`src/rtl/spike_count_classifier.sv`:
```
// Purpose : counts spikes per neuron over WINDOW timesteps, then serially scans for the arg-max neuron.
// Latency : start sampled at edge 0 -> spikes counted on edges 1..WINDOW -> done high after edge WINDOW+NUM_NEURONS+1.
// Backpressure: none; start is accepted only in IDLE with done low, never queued.
//
// Ports:
//   clk, rst          clock and asynchronous active-low reset
//   start             request a classification (honoured only when idle)
//   spike_in          one spike bit per neuron per cycle
//   busy / done       busy while a window is in progress; done pulses once per result
//   winner_idx/count  arg-max neuron and its count; no_spikes when every count was 0
//   cnt_sel/cnt_dout  combinational readback of one per-neuron counter (0 when out of range)
module spike_count_classifier #(
    parameter int NUM_NEURONS = 1,
    parameter int WINDOW      = 256,
    parameter int COUNT_WIDTH = 16,
    parameter int IDX_W       = (NUM_NEURONS > 1) ? $clog2(NUM_NEURONS) : 1
) (
    input  logic                   clk,
    input  logic                   rst,
    input  logic                   start,
    input  logic [NUM_NEURONS-1:0] spike_in,
    output logic                   busy,
    output logic                   done,
    output logic [IDX_W-1:0]       winner_idx,
    output logic [COUNT_WIDTH-1:0] winner_count,
    output logic                   no_spikes,
    input  logic [IDX_W-1:0]       cnt_sel,
    output logic [COUNT_WIDTH-1:0] cnt_dout
);

    localparam int TW = (WINDOW > 1) ? $clog2(WINDOW) : 1;
    localparam logic [TW-1:0]    T_LAST = TW'(WINDOW - 1);
    localparam logic [IDX_W-1:0] J_LAST = IDX_W'(NUM_NEURONS - 1);

    localparam logic [1:0] S_IDLE  = 2'd0;
    localparam logic [1:0] S_COUNT = 2'd1;
    localparam logic [1:0] S_SCAN  = 2'd2;
    localparam logic [1:0] S_DONE  = 2'd3;

    logic [1:0]             state;
    logic [TW-1:0]          t;
    logic [IDX_W-1:0]       scan_idx;
    logic [IDX_W-1:0]       best_idx;
    logic [COUNT_WIDTH-1:0] best_cnt;
    logic [COUNT_WIDTH-1:0] scan_cnt;
    logic [COUNT_WIDTH-1:0] cnt [NUM_NEURONS];
    logic                   done_q;
    logic                   start_ok;

    // A start arriving while the previous result is being announced is dropped.
    assign start_ok = (state == S_IDLE) && start && !done_q;

    // DONE is the internal cycle that latches the result; done itself is the
    // registered pulse that follows, so busy drops exactly as done rises.
    assign busy = (state != S_IDLE);
    assign done = done_q;

    // Read muxes built by compare rather than indexing, so out-of-range
    // selects fall through to zero without any array bounds concerns.
    always_comb begin
        scan_cnt = '0;
        cnt_dout = '0;
        for (int i = 0; i < NUM_NEURONS; i++) begin
            if (scan_idx == IDX_W'(i)) scan_cnt = cnt[i];
            if (cnt_sel == IDX_W'(i))  cnt_dout = cnt[i];
        end
    end

    // Per-neuron saturating counters; cleared only by reset or an accepted start
    // so the last window stays readable afterwards.
    always_ff @(posedge clk or negedge rst) begin
        if (!rst) begin
            for (int i = 0; i < NUM_NEURONS; i++) cnt[i] <= '0;
        end else if (start_ok) begin
            for (int i = 0; i < NUM_NEURONS; i++) cnt[i] <= '0;
        end else if (state == S_COUNT) begin
            for (int i = 0; i < NUM_NEURONS; i++) begin
                if (spike_in[i] && (cnt[i] != {COUNT_WIDTH{1'b1}}))
                    cnt[i] <= cnt[i] + 1'b1;
            end
        end
    end

    always_ff @(posedge clk or negedge rst) begin
        if (!rst) begin
            state        <= S_IDLE;
            t            <= '0;
            scan_idx     <= '0;
            best_idx     <= '0;
            best_cnt     <= '0;
            winner_idx   <= '0;
            winner_count <= '0;
            no_spikes    <= 1'b0;
            done_q       <= 1'b0;
        end else begin
            done_q <= 1'b0;
            case (state)
                S_IDLE: begin
                    if (start_ok) begin
                        state <= S_COUNT;
                        t     <= '0;
                    end
                end
                S_COUNT: begin
                    t <= t + 1'b1;
                    if (t == T_LAST) begin
                        state    <= S_SCAN;
                        scan_idx <= '0;
                    end
                end
                S_SCAN: begin
                    // Index 0 seeds the running best; later entries replace it only
                    // on a strictly larger count, so ties keep the lowest index.
                    if (scan_idx == '0) begin
                        best_idx <= '0;
                        best_cnt <= scan_cnt;
                    end else if (scan_cnt > best_cnt) begin
                        best_idx <= scan_idx;
                        best_cnt <= scan_cnt;
                    end
                    if (scan_idx == J_LAST) state <= S_DONE;
                    else                    scan_idx <= scan_idx + 1'b1;
                end
                default: begin // S_DONE
                    winner_idx   <= (best_cnt == '0) ? '0 : best_idx;
                    winner_count <= best_cnt;
                    no_spikes    <= (best_cnt == '0);
                    done_q       <= 1'b1;
                    state        <= S_IDLE;
                end
            endcase
        end
    end

endmodule

```
`config.mk`:
```
export PLATFORM = ihp-sg13g2
export DESIGN_NAME = spike_count_classifier
export DESIGN_NICKNAME = d
export VERILOG_FILES = /design/src/rtl/spike_count_classifier.sv
export SDC_FILE = /design/constraint.sdc
export NUM_CORES = 1
export LEC_CHECK = 0
export ABC_AREA = 0
export BUFFER_PORTS_ARGS = -buffer_cell sg13g2_buf_4
export CORE_UTILIZATION = 57
export CTS_CLUSTER_DIAMETER = 50
export CTS_CLUSTER_SIZE = 7
export DETAILED_ROUTE_END_ITERATION = 7
export PLACE_DENSITY = 0.82
export SLEW_MARGIN = 20
export SYNTH_ARGS = -nofsm -noshare
export SYNTH_HDL_FRONTEND = slang
export SYNTH_SLANG_ARGS = --single-unit
```
`constraint.sdc`:
```
create_clock -name clk -period 1.2 [get_ports clk]
set_input_delay 0.18 -clock clk [delete_from_list [all_inputs] [get_ports clk]]
set_output_delay 0.18 -clock clk [all_outputs]
set_load 0.05 [all_outputs]
```
==> impl_metrics.ini, run 1 <==
[global_routing]
grt_usage = 0.0815
grt_util_metal3 = 0.113
grt.metal4_usage = 0
grt_pass1_vias = 2199
grt_max_degree = 17
grt_antenna_before_repair = 0
grt-ovfl-total = 0
top_usage_layer = Metal2
use_metal2 = 0.227
grt_pass1_wl_microns = 14500

[timing]
fin_crit_ns = 1.14
skew_ns = 0.00286
max_slew.worst_pin.slew_ns = 0.327
finalSetupViolCount = 0
fmax_mhz = 878
fin_setup_tns_ns = 0
slew_headroom = 0.870
drv_fanout = 1
drv_slew = 0
hold_viol_final = 0
rsz0062_at_grt = false
period_share = 0.949

[die]
die_w_microns = 129
die-area_sq_um = 16600
dieHeight_microns = 129
ios = 41
start_util = 0.593
core.rowCount = 24
nWellTaps = 0
design.core.area_sq_um = 8490

[pwr]
power.leakage_nw = 190
switching_share = 0.206
clkPwrFrac = 0.279
ir_worst_vdd_mv = 9.50
p_comb_frac = 0.144
internal-power_mw = 4.40
powerDensity_nw_per_um2 = 879
pwr-share-seq = 0.578
p_sw_mw = 1.14

[cells_and_area]
seqCellArea_sq_um = 2940
fillers = 345
n_antenna_cell = 0
multi_input_area_sq_um = 1900
nets = 360
layout-drive-gt1-share = 0.221
post-route-util = 0.743
area_growth_pct = 25.3

[routing]
drt_wl_total_microns = 9100
vias = 2212
viasPerCell = 6.20
drcViolationCount = 0
first_pass_iters = 4
first_iter_violations = 131
postRouteAntennaNets = 0
wire_per_inst_microns = 25.5

[clock_network]
cts_buffer_depth = 2
cts_inserted_buffers = 17
htreeDepth = 4
path_clk_slew_ns = 0.03
cts_sinks = 60
root_buffer = buf_4
cts_tree = built
clk_latency_ns = 0.32

[setup_path]
reg2reg_depth = 6
cp-endpoint = cnt[9]
path_max_fanout = 6
start_kind = register
crit_type = register to register
arrival_ns = 1.33
reg2reg_to = cnt[9]
rr_startpoint = cnt[12]
reg2reg_setup_slack_ns = 0.06
slowest_delay_ns = 0.27
cp_slowest_cell = dfrbpq_1
cp_cell_sequence = nand3_1 -> buf_4 -> nor3_1 -> buf_1 -> o21ai_1 -> a21oi_1
critical_path.startpoint = cnt[12]
end_kind = register
required_ns = 1.40

[min_path]
hp-class = input port to asynchronous set/reset pin

[outcome]
status = complete, but fails checks
violations = fanout limit

[placement]
globalplace.congestion = 0.462
io_buffer_count = 39
hpwlAfterDp_microns = 6930

[logic_synthesis]
synth_most_common_cell = dfrbpq_1
ys_ff_latch = 60
yosysTopAreaCellShare = 0.584
synth_cell_types = 29
yosysWarnings = 1
synth_cells = 265
synthTopCellsByCount = dfrbpq_1, mux2_1, o21ai_1, nor2_1, nand2_1
synth_ff_type = dfrbpq_1
syn_nets = 270
syn_area_sq_um = 5030
synth-seq-area-share = 0.584
yosys.area.top_type = dfrbpq_1
avgSynthCellArea_sq_um = 19.0
synth.top_cells.by_area = dfrbpq_1, mux2_1, o21ai_1

[job]
drv_cap = 0
## layer usage
metal,part of all wire,wire length (microns)
Metal5,0.0034,31
Metal4,0.052,474
Metal3,0.39,3560
Metal2,0.55,5040
## critical path, delay by kind of cell (launching register included)
| kind | cells | cell delay, ns |
|---|---|---|
| AND/OR/NAND/NOR | 2 | 0.33 |
| flip-flops | 1 | 0.27 |
| buffers and inverters | 2 | 0.26 |
| AO/OA/AOI/OAI | 2 | 0.15 |
## repair_timing
action | CTS | global route
setup endpoints to repair | 0 | 18
hold buffers | 0 | 0
setup buffers | 0 | 5
gates resized for setup | 0 | 8
## power groups by stage
| stage | logic, mW | clock network, mW | registers [mW] |
|---|---|---|---|
| after floorplan | 0.476 | 0 | 3.23 |
| after global placement | 0.744 | 0 | 3.21 |
| after detailed placement | 0.776 | 0 | 3.22 |
| after CTS | 0.789 | 1.57 | 3.20 |
| after global routing | 0.872 | 1.65 | 3.22 |
| final | 0.796 | 1.54 | 3.20 |
## kinds of logic after synthesis
kind of cell	synth area share
other	0.00144
multiplexers	0.0937
AO/OA/AOI/OAI	0.0854
flip-flops	0.584
XOR/XNOR	0.00865
buffers and inverters	0.0393
AND/OR/NAND/NOR	0.187
## cell usage in the layout, fill, tap and decap left out, drive strengths merged
| cell type | instances |
|---|---|
| nor2 | 23 |
| nand3 | 8 |
| buf | 102 |
| a21o | 2 |
| a22oi | 2 |
| dfrbpq | 60 |
| and4 | 1 |
| a221oi | 2 |
| nand2b | 5 |
| xor2 | 1 |
| or4 | 4 |
| xnor2 | 2 |
| a21oi | 15 |
| nand4 | 6 |
| and2 | 2 |
| mux2 | 26 |
| nor2b | 14 |
| or3 | 3 |
| nand2 | 21 |
| tielo | 1 |
| nor4 | 8 |
| nor3 | 7 |
| inv | 16 |
| nand3b | 2 |
| o21ai | 24 |
## final cells by class
class	instances	share of cell area
Clock inverter	4	0.00345
Multi-Input combinational cell	178	0.302
Sequential cell	60	0.466
Timing Repair Buffer	85	0.154
Tie cell	1	0.00115
Inverter	12	0.0106
Clock buffer	17	0.0622
## sequential cells by signal, summed over array words and instances, names as in the netlist
register	count
best_cnt	16
no_spikes	1
cnt	16
t	8
winner_count	16
state	2
done	1
## worst min-delay path by stage
stage / start / end / slack (ns) / cells past startpoint
2_1_floorplan: best_cnt[7] / best_cnt[7] / 0.27 / 2
3_3_place_gp: no_spikes / no_spikes / 0.28 / 2
3_5_place_dp: no_spikes / no_spikes / 0.29 / 2
4_1_cts: rst / t[0] / 0.04 / 1
5_1_grt: rst / t[0] / 0.02 / 1
6_report: rst / t[0] / 0.05 / 1
## stage by stage
step | worst slack [ns] | total power [mW] | cells | cell area [sq um] | hold slack [ns]
final | 0.0607 | 5.54 | 357 | 6310 | 0.0514
after global routing | 0.0136 | 5.75 | 357 | 6310 | 0.0166
after CTS | 0.00288 | 5.55 | 352 | 6210 | 0.0385
after detailed placement | 0.0266 | 4.00 | 331 | 5800 | 0.286
after global placement | 0.121 | 3.95 | 331 | 5800 | 0.280
after floorplan | 0.109 | 3.71 | 265 | 5030 | 0.272
(Power assumes the default switching activity.)
==> run 2, diff against run 1 <==
Settings changed: CORE_MARGIN set to 20, CORE_UTILIZATION 57 to 45, PLACE_DENSITY 0.82 to 0.67.
==> run 2 against run 1 <==
The run still ends with fanout limit unresolved. First-iteration DRC count rose by 3.8%. Final area fell by 1.1%. Utilization fell by 16 points. Maximum frequency fell by 2.5%. Largest cell class unchanged.
==> impl_metrics.ini, run 2 (synthesis gave the netlist of run 1 again) <==
[die]
nWellTaps = 0
die-area_sq_um = 21200
die_w_microns = 146
core.rowCount = 27
ios = 41
start_util = 0.467
dieHeight_microns = 146
design.core.area_sq_um = 10800

[routing]
vias = 2111
drcViolationCount = 0
wire_per_inst_microns = 25.6
first_iter_violations = 136
drt_wl_total_microns = 9030
viasPerCell = 6.00
first_pass_iters = 4
postRouteAntennaNets = 0

[clock_network]
clk_latency_ns = 0.33
holdBufCountCts = 0
cts_inserted_buffers = 17
cts_buffer_depth = 2
cts_sinks = 60
cts_tree = built
htreeDepth = 4
root_buffer = buf_4
path_clk_slew_ns = 0.03

[cells_and_area]
fin_area_sq_um = 6240
final_cell_mix = dfrbpq_1, buf_4, buf_1, mux2_1, o21ai_1
layout-drive-gt1-share = 0.193
area_growth_pct = 23.9
seqCellArea_sq_um = 2940
final_common_cell = dfrbpq_1
n_antenna_cell = 0
final_cells = 352
multi_input_area_sq_um = 1910
fillers = 563
reg.largest.list = best_cnt: 16 flops, cnt: 16 flops, winner_count: 16 flops
nets = 355

[setup_path]
slowest_delay_ns = 0.24
crit_family = simple AND/OR/NAND/NOR gates
cp_slowest_cell = nand3b_1
end_kind = register
path_max_fanout = 7
arrival_ns = 1.38
crit_type = register to register
cp_cell_sequence = nand3b_1 -> buf_1 -> or4_1 -> o21ai_1 -> a21oi_1
path_buf_inv = 1
start_kind = register
required_ns = 1.41

[placement]
dpl.cell_count = 329
hpwlAfterDp_microns = 6940
postPlaceCellArea_sq_um = 5780
io_buffer_count = 39
globalplace.congestion = 0.489

[timing]
skew_ns = 0.00405
fmax_mhz = 856
drv_slew = 0
hold_viol_final = 0
period_share = 0.974
finalSetupViolCount = 0
slew_headroom = 0.879
max_slew.worst_pin.slew_ns = 0.304
fin_setup_tns_ns = 0
fin_crit_ns = 1.17
drv_fanout = 1
holdWs_ns = 0.0680

[pwr]
ir_worst_vdd_mv = 5.22
powerDensity_nw_per_um2 = 889
power.leakage_nw = 326
finalPower_mw = 5.54

[global_routing]
grt_max_degree = 17
grt_pass1_vias = 2153
grt_pass1_wl_microns = 14100
grt_usage = 0.0601
grt_antenna_before_repair = 0
grt-ovfl-total = 0

[job]
drv_cap = 0

[min_path]
hp-class = input port to asynchronous set/reset pin

[outcome]
status = complete, but fails checks
violations = fanout limit
==> run 2: timing repair <==
| item | in CTS | in global routing |
|---|---|---|
| setup buffers | 0 | 2 |
| endpoints found under the setup margin | 1 | 11 |
| gates resized for setup | 1 | 5 |
| pin swaps | 0 | 1 |
==> run 2: where the power goes <==
group	switching, mW	internal [mW]	total [mW]
logic	0.476	0.308	0.784
registers	0.117	3.07	3.19
clock network	0.558	1.01	1.57
total	1.15	4.39	5.54
==> run 2: per-stage QoR <==
step	util	setup slack, ns
2_1_floorplan	-	0.109
3_3_place_gp	0.537	0.0569
3_5_place_dp	0.537	0.0441
4_1_cts	0.575	0.0208
5_1_grt	0.579	-0.0103
6_report	0.579	0.0316
==> run 2: final cells by class <==
type,instances,share of cell area
clock inverters,4,0.00349
clock buffers,17,0.0628
multi-input cells,178,0.306
inverters,12,0.0108
tie cells,1,0.00116
repair buffers,80,0.144
flip-flops and latches,60,0.471
==> run 2: routing by layer <==
| metal | wire, microns | global-route usage | vias to the layer above |
|---|---|---|---|
| Metal4 | 134 | 0 | 0 |
| Metal2 | 5030 | 0.155 | 934 |
| Metal3 | 3860 | 0.0929 | 30 |
| Metal5 | 0 | 0 | - |
| Metal1 | - | - | 1147 |
==> run 2: final timing paths <==
| kind | cells past startpoint | slack, ns | startpoint | endpoint |
|---|---|---|---|---|
| worst max-delay path | 5 | 0.03 | state[1] | cnt[10] |
| worst min-delay path | 1 | 0.07 | rst | t[6] |
| worst max register to register | 5 | 0.03 | state[1] | cnt[10] |
| worst min register to register | 2 | 0.29 | no_spikes | no_spikes |
| max in group asynchronous | 3 | 0.76 | rst | best_cnt[6] |
| min in group clk | 4 | 0.14 | start | state[0] |
==> run 3, diff against run 2 <==
Settings changed: CELL_PAD_IN_SITES_DETAIL_PLACEMENT set to 1, CELL_PAD_IN_SITES_GLOBAL_PLACEMENT set to 1, PLACE_DENSITY 0.67 to unset, PLACE_DENSITY_LB_ADDON set to 0.1.
==> run 3 against run 2 <==
The flow still finishes with violations (fanout limit). Global-route usage is 0.88 points higher. Worst hold slack worse by 0.0033 ns. Setup slack better by 0.027 ns. Sequential power hardly changed. Sequential share of layout area is 0.45 points lower. Non-clock buffer count is 6 higher. First-iteration DRC count is 4.4% higher. Cell count is 1.7% higher. Critical path depth stayed put. Critical endpoint is now cnt[8]. Largest power group unchanged.
==> impl_metrics.ini, run 3 (synthesis gave the netlist of run 1 again) <==
[global_routing]
grt-ovfl-total = 0
grt_max_degree = 17
grt_usage = 0.0689
grt_pass1_vias = 2425
grt_pass1_wl_microns = 16300
grt_antenna_before_repair = 0

[pwr]
pwr-share-seq = 0.569
ir_worst_vdd_mv = 9.62
internal-power_mw = 4.41
switching_share = 0.214
p_sw_mw = 1.20
powerDensity_nw_per_um2 = 891
finalPower_mw = 5.61
power.leakage_nw = 290
p_comb_frac = 0.148
clkPwrFrac = 0.283

[placement]
postPlaceCellArea_sq_um = 5810
hpwlAfterDp_microns = 7810
globalplace.congestion = 0.500
io_buffer_count = 39

[clock_network]
holdBufCountCts = 0
cts_sinks = 60
htreeDepth = 4
clk_latency_ns = 0.33
cts_buffer_depth = 2
path_clk_slew_ns = 0.03
root_buffer = buf_4
cts_tree = built
cts_inserted_buffers = 17

[die]
die-area_sq_um = 21200
design.core.area_sq_um = 10800
die_w_microns = 146
ios = 41
start_util = 0.467
dieHeight_microns = 146
core.rowCount = 27
nWellTaps = 0

[setup_path]
start_kind = register
required_ns = 1.40
end_kind = register
cp_slowest_cell = nand3_1
path_max_fanout = 6
reg2reg_to = cnt[8]
rr_startpoint = cnt[12]
reg2reg_setup_slack_ns = 0.06
slowest_delay_ns = 0.25
path_buf_inv = 1
reg2reg_depth = 5
cp_cell_sequence = nand3_1 -> nor3_1 -> buf_1 -> o21ai_1 -> a21oi_1
arrival_ns = 1.34
crit_type = register to register
crit_family = simple AND/OR/NAND/NOR gates

[cells_and_area]
n_antenna_cell = 0
area_growth_pct = 25.1
final_common_cell = dfrbpq_1
reg.largest.list = best_cnt: 16 flops, cnt: 16 flops, winner_count: 16 flops
final_cell_mix = dfrbpq_1, buf_4, buf_1, mux2_1, o21ai_1
post-route-util = 0.584
nets = 361
layout-drive-gt1-share = 0.215
fin_area_sq_um = 6300

[outcome]
violations = fanout limit
status = complete, but fails checks

[timing]
slew_headroom = 0.891
drv_slew = 0
hold_viol_final = 0
fmax_mhz = 876
finalSetupViolCount = 0
fin_crit_ns = 1.14
period_share = 0.952
rsz0062_at_grt = false
max_slew.worst_pin.slew_ns = 0.273
skew_ns = 0.00835
drv_fanout = 1
fin_setup_tns_ns = 0

[job]
drv_cap = 0

[routing]
wire_per_inst_microns = 27.9
drcViolationCount = 0
dr_wl_metal4_microns = 89
first_pass_iters = 4
wl_metal2_microns = 5450
wl_metal3_microns = 4460
drt_wl_total_microns = 10000
viasPerCell = 6.19
postRouteAntennaNets = 0
first_iter_violations = 142
vias = 2215

[min_path]
hp-class = input port to asynchronous set/reset pin
==> run 3: worst register-to-register path, stage by stage (launching register included) <==
cell and delay, ns:
dfrbpq_1 0.24, nand3_1 0.25, nor3_1 0.21, buf_1 0.16, o21ai_1 0.09, a21oi_1 0.07
==> run 3: area by class of cell <==
| cell class | count | area (sq um) |
|---|---|---|
| multi-input cells | 178 | 1890 |
| fillers | 681 | 4480 |
| clock inverters | 4 | 21.8 |
| inverters | 12 | 68.9 |
| tie cells | 1 | 7.26 |
| flip-flops and latches | 60 | 2940 |
| repair buffers | 86 | 976 |
| clock buffers | 17 | 392 |
==> run 3: what timing repair did <==
item,CTS,global route
setup buffers,0,3
setup endpoints to repair,1,15
resized for setup,1,8
pin swaps,0,3
==> run 3: worst max path at each step <==
stage	startpoint	endpoint	slack [ns]	cells after the start
floorplan	cnt[7]	cnt[12]	0.11	5
global placement	spike_in	cnt[13]	0.09	5
detailed placement	spike_in	cnt[13]	0.06	5
CTS	cnt[7]	cnt_dout[7]	0.009	4
global route	state[1]	busy	0.0002	4
finish	cnt[12]	cnt[8]	0.06	5
==> run 3: metrics by stage <==
| step | setup slack, ns | hold slack (ns) | std cells |
|---|---|---|---|
| global placement | 0.0913 | 0.278 | 334 |
| global route | 0.000164 | 0.0509 | 358 |
| detailed placement | 0.0616 | 0.290 | 334 |
| finish | 0.0581 | 0.0647 | 358 |
| CTS | 0.00861 | 0.0591 | 355 |
| floorplan | 0.109 | 0.272 | 265 |
==> run 3: layer usage <==
layer / GRT usage / part of all wire
Metal2: 0.176 / 0.55
Metal4: 0 / 0.0089
Metal3: 0.108 / 0.45
Metal5: 0 / 0
==> run 3: power by group through the flow <==
stage / logic (mW) / clock network, mW / registers, mW
2_1_floorplan: 0.476 / 0 / 3.23
3_3_place_gp: 0.807 / 0 / 3.21
3_5_place_dp: 0.823 / 0 / 3.22
4_1_cts: 0.832 / 1.63 / 3.19
5_1_grt: 0.928 / 1.72 / 3.21
6_report: 0.830 / 1.59 / 3.19
